--- src/rtl/stage5_field_extract.sv ---
// Stage-5 per-channel field extractor: one fixed bit-field per message channel,
// gated by message enable and mux control, behind a valid/ready output register.
module stage5_field_extract #(
    parameter int                    NUM_CH       = 3,
    parameter int                    MSG_BITS     = 128,
    parameter int                    FIELD_LSB    = 0,
    parameter int                    FIELD_BITS   = 16,
    parameter int                    CTRL_W       = 3,
    parameter logic [CTRL_W-1:0]     MUX_DEFAULT  = '0,
    parameter logic [FIELD_BITS-1:0] DEFAULT_INFO = '0,
    parameter int                    CNT_W        = 16
) (
    input  logic                         clk,
    input  logic                         rst_n,
    input  logic                         hold_mode,
    input  logic                         clr_stats,
    input  logic                         in_valid,
    output logic                         in_ready,
    input  logic                         message_en,
    input  logic [NUM_CH*MSG_BITS-1:0]   message,
    input  logic [NUM_CH*CTRL_W-1:0]     mux_ctrl,
    output logic                         out_valid,
    input  logic                         out_ready,
    output logic [NUM_CH*FIELD_BITS-1:0] field,
    output logic [NUM_CH-1:0]            field_act,
    output logic [NUM_CH*CNT_W-1:0]      act_cnt
);

    if (FIELD_LSB + FIELD_BITS > MSG_BITS) begin : g_bad_field
        $error("stage5_field_extract: field does not fit inside one message");
    end

    localparam logic [CNT_W-1:0] CNT_MAX = {CNT_W{1'b1}};

    logic acc;
    logic out_valid_q;
    logic unused_msg;

    assign in_ready  = rst_n && (!out_valid_q || out_ready);
    assign acc       = in_valid && in_ready;
    assign out_valid = out_valid_q;

    // Message bits outside the extracted field are intentionally ignored.
    assign unused_msg = ^message;

    always_ff @(posedge clk or negedge rst_n) begin
        if (!rst_n) begin
            out_valid_q <= 1'b0;
        end else if (acc) begin
            out_valid_q <= 1'b1;
        end else if (out_ready) begin
            out_valid_q <= 1'b0;
        end
    end

    for (genvar c = 0; c < NUM_CH; c++) begin : g_ch
        logic                  act_c;
        logic [FIELD_BITS-1:0] ext_c;
        logic [FIELD_BITS-1:0] last_q;
        logic [FIELD_BITS-1:0] field_q;
        logic                  field_act_q;
        logic [CNT_W-1:0]      cnt_q;

        assign act_c = message_en && (mux_ctrl[c*CTRL_W +: CTRL_W] != MUX_DEFAULT);
        assign ext_c = message[c*MSG_BITS+FIELD_LSB +: FIELD_BITS];

        // Inactive channels read last_q before this beat can overwrite it.
        always_ff @(posedge clk or negedge rst_n) begin
            if (!rst_n) begin
                field_q     <= DEFAULT_INFO;
                field_act_q <= 1'b0;
                last_q      <= DEFAULT_INFO;
            end else if (acc) begin
                field_act_q <= act_c;
                if (act_c) begin
                    field_q <= ext_c;
                    last_q  <= ext_c;
                end else begin
                    field_q <= hold_mode ? last_q : DEFAULT_INFO;
                end
            end
        end

        // Clear wins first, then the same-cycle active accept counts as one.
        always_ff @(posedge clk or negedge rst_n) begin
            if (!rst_n) begin
                cnt_q <= '0;
            end else if (clr_stats) begin
                cnt_q <= (acc && act_c) ? CNT_W'(1) : '0;
            end else if (acc && act_c && (cnt_q != CNT_MAX)) begin
                cnt_q <= cnt_q + CNT_W'(1);
            end
        end

        assign field[c*FIELD_BITS +: FIELD_BITS] = field_q;
        assign field_act[c]                      = field_act_q;
        assign act_cnt[c*CNT_W +: CNT_W]         = cnt_q;
    end

endmodule

--- config.mk ---
export PLATFORM = asap7
export DESIGN_NAME = stage5_field_extract
export DESIGN_NICKNAME = d
export VERILOG_FILES = /design/src/rtl/stage5_field_extract.sv
export SDC_FILE = /design/constraint.sdc
export NUM_CORES = 1
export LEC_CHECK = 0
export ABC_CLOCK_PERIOD_IN_PS = 310
export BUFFER_PORTS_ARGS = -buffer_cell BUFx2_ASAP7_75t_R
export CELL_PAD_IN_SITES_DETAIL_PLACEMENT = 1
export CELL_PAD_IN_SITES_GLOBAL_PLACEMENT = 1
export CORE_MARGIN = 2.5
export CORE_UTILIZATION = 31
export CORNER = TC
export DETAILED_ROUTE_END_ITERATION = 10
export MAX_ROUTING_LAYER = M5
export PLACE_DENSITY_LB_ADDON = 0.2
export SYNTH_ARGS = -nofsm -noshare
export SYNTH_HDL_FRONTEND = slang
export SYNTH_SLANG_ARGS = --single-unit
--- constraint.sdc ---
# times in ps, capacitances in fF
create_clock -name clk -period 310 [get_ports clk]
set_input_delay 46.5 -clock clk [delete_from_list [all_inputs] [get_ports clk]]
set_output_delay 46.5 -clock clk [all_outputs]
set_load 5 [all_outputs]
# After elaboration in Yosys (flattened, before gate mapping)
# Index checks and enable logic that the tools add are counted.
[word_totals]
regBits = 148
wordCells = 59
inputBits = 400
output_inout_bits = 101
[op_classes]
n_eq_ne = 3
n_addsub = 3
n_reduce_logical = 23
n_mux = 17
[op_table]
columns = ["cell", "count"]
rows = [
  ["$mux 16", 12],
  ["$add 16x1->16 const B", 3],
  ["$ne 16x16->1 const B", 3],
  ["$logic_and 1x1->1", 11],
  ["$reduce_bool 3->1", 3],
  ["$reduce_bool 2->1", 4],
  ["$reduce_and 2->1", 3],
  ["$mux 1", 5],
  ["$logic_not 1->1", 1],
  ["$logic_or 1x1->1", 1],
]

# Depth between registers and ports, before layout
# Gate-level depths: netlist (run 1).
[logic_depth]
ltp_word = 8
depth_mapped = 8
ltp_nobuf = 5

# Worst setup path after synthesis (run 1)
# No wires, ideal clock.
[synth_path]
path_kind = "reg2reg"
startpoint = "register g_ch[2].cnt_q[0]"
endpoint = "register g_ch[2].cnt_q[2]"
path_buffers = 1
stages_incl_launch_ff = 7
synth_period_minus_slack_ps = 315.1
path_slack_ps = -5.1
setup_time_ps = 28.3
arrival_ps = 286.8
t_required_ps = 281.7
cell_sequence = "DFFASRHQNx1 > OR4x2 > OR5x1 > OAI21x1 > BUFx4f > OAI21x1 > AOI21x1"
[synth_between]
elab_chain_cells = 3
elab_cells_between_ends = 6
cone_classes = "add/sub (1); eq/ne (1); mux (2); reduce/logical (2)"
[synth_rtl]
columns = ["element", "line_no", "source"]
rows = [
  ["from (decl)", "62", "logic [CNT_W-1:0] cnt_q;"],
  ["from (signal assigned)", "89", "cnt_q <= (acc && act_c) ? CNT_W'(1) : '0;"],
  ["from (signal assigned)", "91", "cnt_q <= cnt_q + CNT_W'(1);"],
  ["$add 16x1->16 / $ne 16x16->1 (equally long branches)", "91, 90", ""],
  ["$mux 16 / $logic_and 1x1->1 (equally long branches)", "90", "end else if (acc && act_c && (cnt_q != CNT_MAX)) begin"],
  ["$mux 16 / $reduce_bool 2->1 (equally long branches)", "-", ""],
]
# Parallel ways exist; a longest one is shown, timed or not. The select of a mux whose other input is x is not followed.
# A chain may end at the register's enable or synchronous reset.

# Worst setup path after layout (run 1)
[layout_path]
startpoint = "register g_ch[2].cnt_q[2]"
endpoint = "register g_ch[2].cnt_q[14]"
# The elaborated chain is that of the path after synthesis.

==> flow_metrics.py, run 1 <==
metrics = {
    "drt": {
        "postRouteAntennaNets": 0,
        "drc": 0,
        "wirelength_um": 3090,
        "vias_per_cell": 6.38,
        "drt-initial-drc-count": 137,
        "wl_per_cell_um": 2.28,
        "dr_total_vias": 8650,
        "first_pass_iters": 4,
    },
    "global_routing": {
        "busiest_layer": "M2",
        "use_m2_pct": 14.3,
        "grt_util_m4_pct": 3.23,
        "grt_use_m3_pct": 12.8,
        "track_usage_pct": 8.62,
        "grt-ovfl-total": 0,
        "grt_max_degree": 149,
        "grt_pass1_vias": 8396,
        "grt_pass1_wl_um": 4740,
    },
    "synthesis": {
        "ys_types": 28,
        "synth_fa_ha_area_share_pct": 0,
        "ys_warn_count": 1,
        "yosys.area_share.simple_pct": 17.5,
        "synthesis.instances": 772,
        "synth_comb_area_leader": "compound AO/OA/AOI/OAI gates",
        "yosysSeqAreaShare_pct": 50.9,
        "syn_area_per_cell_um2": 0.143,
        "synth-async-reset-ratio_pct": 100,
        "ys.flop_type": "DFFASRHQNx1",
        "synth-compound-area-share_pct": 21.0,
        "ys_ff_latch": 148,
        "syn-cell-area_um2": 110,
        "synth_xor_area_share_pct": 1.60,
    },
    "finish": {
        "drive_above_1_share_pct": 37.4,
        "fin_nets": 1604,
        "areaGrowthSynthToFinish_pct": 32.8,
        "post-route-util_pct": 41.8,
        "fin_area_um2": 146,
        "fin_cells": 1355,
        "antennaDiodeCount": 0,
    },
    "power_and_ir_drop": {
        "power_density_nw_per_um2": 10500,
        "p_leak_uw": 0.106,
        "vdd_ir_drop_max_mv": 3.36,
    },
    "placement": {
        "placed_area_um2": 134,
        "post-dp-hpwl_um": 2180,
        "gp_routability_congestion": 0.573,
        "dp.cells": 1223,
        "place.port_buffers": 164,
    },
    "sta": {
        "clock.fmax_mhz": 3380,
        "rsz0062_at_grt": "false",
        "final_max_slew_viol_count": 0,
        "tightest_slew_ps": 194,
        "fin_setup_tns_ps": 0,
        "holdWs_ps": 8.35,
        "relSlewSlack_pct": 39.4,
        "min_period_ps": 296,
        "min_period_over_period_pct": 95.3,
        "setup_viol": 0,
        "skew_ps": 5.67,
        "hold_viol_final": 0,
    },
    "floorplanning": {
        "core_area_um2": 350,
        "floorplan.die_area_um2": 569,
        "fp.dieH_um": 23.9,
        "row_count": 69,
        "start_util_pct": 31.5,
        "die_x_um": 23.9,
        "top_level_ports": 501,
    },
    "worst_setup_path": {
        "cp.required_ps": 375,
        "crit_path_start_kind": "flop",
        "path_max_fanout": 9,
        "worstSetupEndpointType": "flop",
        "crit_type": "reg2reg",
        "worst_ep_arrival_time_ps": 360,
    },
    "cts": {
        "h-tree-depth": 4,
        "clkLatencyLatePin_ps": 86,
        "clock_sinks": 148,
        "cts_tree": "built",
        "clockBufferDepth": 2,
        "clk_pin_slew_worst_paths_ps": 16,
        "cts_buffers": 17,
        "cts-root-buf": "BUFx4",
    },
    "job": {
        "cap_violations": 0,
    },
    "worst_hold_path": {
        "hold_class": "in2async",
    },
    "status": {
        "status": "completed",
    },
}
-- synth_stat cells, types with 4 or more instances --
cell type	count	area share (%)
OR5x1	4	0.42
AOI21x1	55	5.8
NOR2x1	60	4.8
AO21x1	61	4.8
AND4x1	4	0.37
OR2x2	10	0.79
OA211x2	66	7.0
OA21x2	7	0.65
NOR3x1	8	1.2
OAI21x1	14	1.5
OR3x1	64	5.1
NAND2x1	11	0.87
AND2x2	14	1.1
XNOR2x2	11	1.6
OR4x1	17	1.6
INVx1	151	6.0
AND3x1	12	0.95
BUFx2	40	2.6
DFFASRHQNx1	148	51
-- metrics by stage --
stage | worst slack [ps] | total power (µW)
4_1_cts | 1.85 | 1550
5_1_grt | 4.97 | 1590
3_5_place_dp | 7.56 | 980
6_report | 14.4 | 1530
3_3_place_gp | 8.74 | 977
2_1_floorplan | 0.579 | 869
-- cell type report --
cell class	count	area (µm²)
tie	148	6.47
clock inverter	6	0.481
timing repair buffer	309	23.6
sequential	148	56.1
fill	2281	204
multi-input combinational	429	44.3
inverter	151	6.60
clock buffer	26	4.77
tap	138	4.02
-- layer usage --
metal | routed length (µm) | up-vias
M7 | 0 | -
M6 | 0 | 0
M5 | 121 | 0
M4 | 308 | 103
M3 | 1430 | 401
M2 | 1230 | 4866
M1 | - | 3280
-- sequential cells by signal (all words and copies together) (netlist names) --
register / count
g_ch.cnt_q: 48
g_ch.field_act_q: 3
g_ch.last_q: 48
g_ch.field_q: 48
out_valid: 1
-- cells by family after synthesis --
family | count (synthesis)
AOI/OAI and AO/OA | 210
and+or+nand+nor | 208
buffers and inverters | 194
DFF | 148
xor gates and xnor gates | 11
other | 1
-- where the power goes --
part / total (µW) / internal [µW] / switching [µW] / leakage [µW]
combinational: 384 / 163 / 221 / 0.0742
sequential: 604 / 542 / 61.3 / 0.0246
clock: 542 / 317 / 225 / 0.00744
-- what timing repair did --
| action | CTS | global route |
|---|---|---|
| hold buffers | 98 | 1 |
| setup buffers | 0 | 1 |
| setup endpoints to repair | 0 | 1 |
| resized for setup | 0 | 0 |
| hold endpoints to repair | 95 | 1 |
-- worst paths after layout --
kind                                    startpoint            endpoint  slack, ps  depth (start not counted)
worst max-delay path              g_ch[2].cnt_q[2]   g_ch[2].cnt_q[14]         14                          6
worst min-delay path                         rst_n   g_ch[1].last_q[4]          8                          2
worst max register to register    g_ch[2].cnt_q[2]   g_ch[2].cnt_q[14]         14                          6
worst min register to register  g_ch[2].field_q[5]  g_ch[2].field_q[5]         57                          1
max in group asynchronous                    rst_n    g_ch[0].cnt_q[0]        235                          2
min in group clk                      message[143]  g_ch[1].last_q[15]         15                          4
-- worst max-delay path: stages (launching register included) --
cell and delay (ps):
DFFASRHQNx1 65, OR4x2 50, OR5x1 60, OAI21x1 20, BUFx3 29, OR3x1 25
AND3x1 25
-- layout by cell type (no fill, tap or decap), types with 5 or more instances in the layout --
| cell | count |
|---|---|
| AO21x1 | 61 |
| OR4x1 | 17 |
| AND3x1 | 12 |
| NAND2x1 | 11 |
| OA21x2 | 7 |
| OAI21x1 | 14 |
| TIEHIx1 | 148 |
| BUFx3 | 40 |
| NOR3x1 | 8 |
| XNOR2x2 | 11 |
| BUFx8 | 6 |
| BUFx2 | 264 |
| AOI21x1 | 55 |
| OA211x2 | 66 |
| DFFASRHQNx1 | 148 |
| AND2x2 | 14 |
| BUFx6f | 5 |
| OR2x2 | 10 |
| INVx1 | 151 |
| NOR2x1 | 60 |
| BUFx10 | 18 |
| OR3x1 | 64 |
Power figures use the tool's default switching activity.
==> inputs of run 2 (changes only) <==
CAP_MARGIN = 10   (was not set)
CORE_UTILIZATION = 30   (was 31)
==> run 2 against run 1 <==
Net effect:
- the run now ends with slew limit unresolved
- clock skew decreased by 0.34 ps
- first-iteration DRC count decreased by 14%
- critical endpoint unchanged
- critical path depth did not move
- register-to-register slack barely moved
- cell count rose by 0.22%
==> flow_metrics.py, run 2 (synthesis gave the netlist of run 1 again) <==
metrics = {
    "placement": {
        "place.port_buffers": 164,
        "gp_routability_congestion": 0.573,
        "post-dp-hpwl_um": 2190,
    },
    "global_routing": {
        "track_usage_pct": 8.34,
        "grt_pass1_vias": 8450,
        "grt_max_degree": 149,
        "grt_pass1_wl_um": 4750,
        "grt-ovfl-total": 0,
    },
    "sta": {
        "clock.fmax_mhz": 3380,
        "holdWs_ps": 2.27,
        "min_period_ps": 296,
        "setup_viol": 0,
        "skew_ps": 5.33,
        "final_max_slew_viol_count": 21,
        "tightest_slew_ps": 332,
        "relSlewSlack_pct": -3.84,
        "min_period_over_period_pct": 95.5,
        "hold_viol_final": 0,
        "rsz0062_at_grt": "false",
        "fin_setup_tns_ps": 0,
    },
    "power_and_ir_drop": {
        "vdd_ir_drop_max_mv": 3.57,
        "power_density_nw_per_um2": 10500,
        "p_leak_uw": 0.107,
        "power_uw": 1540,
    },
    "finish": {
        "final_common_cell": "BUFx2",
        "fin_nets": 1605,
        "drive_above_1_share_pct": 37.4,
        "fillers": 2341,
        "antennaDiodeCount": 0,
        "areaGrowthSynthToFinish_pct": 33.1,
        "reg.largest.list": "g_ch.cnt_q x48, g_ch.field_q x48, g_ch.last_q x48",
        "mostFrequentLayoutCells": "264 x BUFx2, 151 x INVx1, 148 x DFFASRHQNx1, 148 x TIEHIx1, 66 x OA211x2",
    },
    "worst_setup_path": {
        "path_cells": "OR4x2 -> OR5x1 -> OAI21x1 -> BUFx3 -> OR3x1 -> AND3x1",
        "cpLargestDelayFamily": "simple AND/OR/NAND/NOR gates",
        "cp.required_ps": 374,
        "worst_ep_arrival_time_ps": 360,
        "crit_type": "reg2reg",
        "crit_path_start_kind": "flop",
        "cp_slowest_cell": "DFFASRHQNx1",
        "path_max_fanout": 7,
        "slowest_delay_ps": 67,
        "worstSetupEndpointType": "flop",
        "cp.buffers_inverters": 1,
    },
    "drt": {
        "postRouteAntennaNets": 0,
        "drt-initial-drc-count": 118,
        "first_pass_iters": 4,
        "drc": 0,
        "wirelength_um": 3100,
        "vias_per_cell": 6.30,
        "wl_per_cell_um": 2.28,
        "dr_total_vias": 8561,
    },
    "cts": {
        "cts-root-buf": "BUFx4",
        "clock_sinks": 148,
        "cts_tree": "built",
        "clockBufferDepth": 2,
        "h-tree-depth": 4,
        "cts-resized-gates": 0,
        "clk_pin_slew_worst_paths_ps": 16,
        "cts_buffers": 17,
        "postCtsSetupBuffers": 0,
        "clkLatencyLatePin_ps": 86,
    },
    "floorplanning": {
        "die_x_um": 24.2,
        "row_count": 70,
        "floorplan.die_area_um2": 584,
        "top_level_ports": 501,
        "core_area_um2": 361,
        "start_util_pct": 30.5,
        "fp.dieH_um": 24.2,
    },
    "status": {
        "status": "finished, violations left",
        "violations": "slew limit",
    },
    "worst_hold_path": {
        "hold_class": "in2async",
    },
    "job": {
        "cap_violations": 0,
    },
}
run 2: changes by cell type in the layout (fill, tap and decap cells not counted), sizes merged:
cell / change
BUF: +2
INV: -1
run 2: cell type report:
class                           count  area (µm²)  share of cell area [%]
Clock inverter                      5       0.408                   0.278
Timing Repair Buffer              310        23.8                    16.2
Clock buffer                       27        5.00                    3.41
Sequential cell                   148        56.1                    38.2
Tap cell                          140        4.08                    2.78
Tie cell                          148        6.47                    4.41
Multi-Input combinational cell    429        44.3                    30.2
Inverter                          151        6.60                    4.50
run 2: path summary, 6_finish.rpt:
check | slack [ps] | cells past startpoint | end | from
min in group clk | 7 | 3 | g_ch[0].cnt_q[9] | clr_stats
max in group asynchronous | 189 | 3 | g_ch[2].cnt_q[0] | rst_n
worst min register to register | 57 | 1 | g_ch[0].field_q[14] | g_ch[0].field_q[14]
worst max register to register | 14 | 6 | g_ch[2].cnt_q[14] | g_ch[2].cnt_q[2]
worst min-delay path | 2 | 3 | g_ch[1].last_q[0] | rst_n
worst max-delay path | 14 | 6 | g_ch[2].cnt_q[14] | g_ch[2].cnt_q[2]
run 2: worst min-delay path, stage by stage:
cell and delay (ps):
BUFx2 16, BUFx4 25, BUFx10 32
run 2: timing repair:
item / CTS / global route
setup endpoints to repair: 0 / 0
hold buffers: 98 / 1
hold endpoints to repair: 97 / 1
run 2: layer usage:
layer | part of all wire [%] | wire, µm | vias to the layer above | track usage (%)
M1 | - | - | 3282 | -
M2 | 40 | 1240 | 4808 | 13.6
M3 | 48 | 1470 | 362 | 12.8
M4 | 8.2 | 254 | 109 | 2.64
M5 | 4.3 | 134 | 0 | 2.17
M6 | 0 | 0 | 0 | -
M7 | 0 | 0 | - | -
run 2: report_power, final:
group	switching (µW)	leakage [µW]	total (µW)	internal (µW)
Clock	223	0.00774	555	332
Sequential	60.5	0.0246	603	543
Combinational	222	0.0745	385	163
run 2: through the flow:
stage	cells	util [%]	worst slack, ps	area, µm²
floorplan	919	-	0.579	117
global placement	1227	37.1	12.4	134
detailed placement	1227	37.1	13.1	134
CTS	1357	40.6	13.3	147
global route	1358	40.6	4.70	147
finish	1358	40.6	14.0	147
==> inputs of run 3 (changes only) <==
CORE_ASPECT_RATIO = 1.5   (was not set)
CORE_UTILIZATION = 31   (was 30)
PLACE_DENSITY_LB_ADDON = 0.05   (was 0.2)
==> run 3 against run 2 <==
Net effect:
- global-route usage grew 0.16 points
- utilization up 1.2 points
- the flow now finishes without violations
- clock power up 25%
- largest power group is now clock
- cell count is 1.6% lower
- combinational power shrank 3%
- via count fell by 2.7%
- maximum frequency fell by 0.50%
==> flow_metrics.py, run 3 (synthesis gave the netlist of run 1 again) <==
metrics = {
    "sta": {
        "min_period_ps": 297,
        "min_period_over_period_pct": 96.0,
        "skew_ps": 6.37,
        "clock.fmax_mhz": 3360,
        "relSlewSlack_pct": 38.0,
        "holdWs_ps": 2.46,
        "hold_viol_final": 0,
        "tightest_slew_ps": 198,
        "setup_viol": 0,
        "rsz0062_at_grt": "false",
        "final_max_slew_viol_count": 0,
        "fin_setup_tns_ps": 0,
    },
    "floorplanning": {
        "die_x_um": 20.4,
        "fp.dieH_um": 28.1,
        "floorplan.die_area_um2": 573,
        "core_area_um2": 348,
        "start_util_pct": 31.7,
        "row_count": 84,
        "top_level_ports": 501,
    },
    "global_routing": {
        "grt-ovfl-total": 0,
        "grt_max_degree": 94,
        "track_usage_pct": 8.49,
        "grt_pass1_wl_um": 4710,
        "grt_pass1_vias": 8103,
    },
    "drt": {
        "wl_per_cell_um": 2.30,
        "wl_m4_um": 317,
        "postRouteAntennaNets": 0,
        "dr_total_vias": 8330,
        "m2_length_um": 1260,
        "drt-initial-drc-count": 209,
        "dr_wl_m3_um": 1390,
        "first_pass_iters": 4,
        "vias_per_cell": 6.24,
        "drc": 0,
        "wirelength_um": 3080,
    },
    "finish": {
        "final_common_cell": "BUFx2",
        "reg.largest.list": "g_ch.cnt_q x48, g_ch.field_q x48, g_ch.last_q x48",
        "mostFrequentLayoutCells": "213 x BUFx2, 151 x INVx1, 148 x DFFASRHQNx1, 148 x TIEHIx1, 66 x OA211x2",
        "fillers": 2248,
        "antennaDiodeCount": 0,
        "fin_nets": 1555,
        "drive_above_1_share_pct": 34.8,
        "fin_cells": 1336,
        "areaGrowthSynthToFinish_pct": 31.9,
    },
    "cts": {
        "h-tree-depth": 4,
        "clockBufferDepth": 2,
        "clock_sinks": 148,
        "cts_tree": "built",
        "clk_pin_slew_worst_paths_ps": 13,
        "cts_buffers": 17,
        "cts-root-buf": "BUFx8",
        "clkLatencyLatePin_ps": 79,
        "postCtsSetupBuffers": 0,
        "cts-resized-gates": 0,
    },
    "worst_setup_path": {
        "reg2reg_depth": 6,
        "worst_ep_arrival_time_ps": 355,
        "r2r-start": "g_ch[2].cnt_q[2]",
        "crit_type": "reg2reg",
        "crit_path_end": "g_ch[2].cnt_q[8]",
        "worstSetupEndpointType": "flop",
        "cp-startpoint": "g_ch[2].cnt_q[2]",
        "path_max_fanout": 6,
        "worstReg2RegEnd": "g_ch[2].cnt_q[8]",
        "cp.required_ps": 368,
        "reg2reg_slack_ps": 13,
        "crit_path_start_kind": "flop",
    },
    "placement": {
        "place.port_buffers": 164,
        "post-dp-hpwl_um": 2230,
        "gp_routability_congestion": 0.563,
        "dp.cells": 1254,
    },
    "power_and_ir_drop": {
        "p_sw_share_pct": 33.5,
        "p_leak_uw": 0.106,
        "seqPwrFrac_pct": 36.2,
        "combPwrFrac_pct": 22.4,
        "p_int_uw": 1110,
        "clockPowerShare_pct": 41.4,
        "vdd_ir_drop_max_mv": 5.03,
        "power.switching_uw": 561,
        "power_density_nw_per_um2": 11500,
    },
    "worst_hold_path": {
        "hold_class": "in2async",
    },
    "job": {
        "cap_violations": 0,
    },
    "status": {
        "status": "completed",
    },
}
-- run 3: layout make-up --
cell class	instances	area, µm²	share of cell area, %
sequential	148	56.1	38.6
multi-input combinational	429	44.3	30.4
timing repair buffer	260	20.1	13.8
inverter	151	6.60	4.54
tie	148	6.47	4.45
clock buffer	19	5.72	3.93
tap	168	4.90	3.37
clock inverter	13	1.21	0.832
-- run 3: power by group through the flow --
stage          sequential, µW  combinational (µW)  clock (µW)
2_1_floorplan             607                 262           0
3_3_place_gp              613                 369           0
3_5_place_dp              614                 370           0
4_1_cts                   606                 382         706
5_1_grt                   610                 399         723
6_report                  605                 375         693
-- run 3: worst min path at each step --
stage / from / end / slack [ps] / depth (start not counted)
after global routing: message[130] / g_ch[1].last_q[2] / 1 / 3
after detailed placement: g_ch[1].field_q[6] / g_ch[1].field_q[6] / 58 / 1
after floorplan: rst_n / g_ch[0].cnt_q[0] / 25 / 0
final: rst_n / g_ch[0].last_q[6] / 2 / 2
after global placement: g_ch[1].field_q[1] / g_ch[1].field_q[1] / 58 / 1
after CTS: message[15] / g_ch[0].last_q[15] / 0.4 / 3
-- run 3: timing repair --
item / CTS / global route
endpoints found under the setup margin: 0 / 0
endpoints found under the hold margin: 49 / 0
hold buffers: 50 / 0
-- run 3: per-stage QoR --
step	power, µW	setup WS, ps	instance area (µm²)	utilization [%]
2_1_floorplan	869	0.579	117	-
3_3_place_gp	982	13.8	135	38.8
3_5_place_dp	984	13.6	135	38.8
4_1_cts	1690	10.3	145	41.8
5_1_grt	1730	0.0355	145	41.8
6_report	1670	12.5	145	41.8
-- run 3: routing by layer --
metal	GRT usage (%)	part of all wire [%]	vias up
M7	-	0	-
M6	-	0	0
M5	2.20	3.5	0
M4	3.34	10	74
M3	12.0	45	330
M2	14.6	41	4744
M1	-	-	3182
-- run 3: worst max-delay path: stages (launching register included) --
cell and delay [ps]:
DFFASRHQNx1 65, OR4x2 51, OR5x1 58, OAI21x1 34
BUFx6f 28, OR3x1 16, AND3x1 23
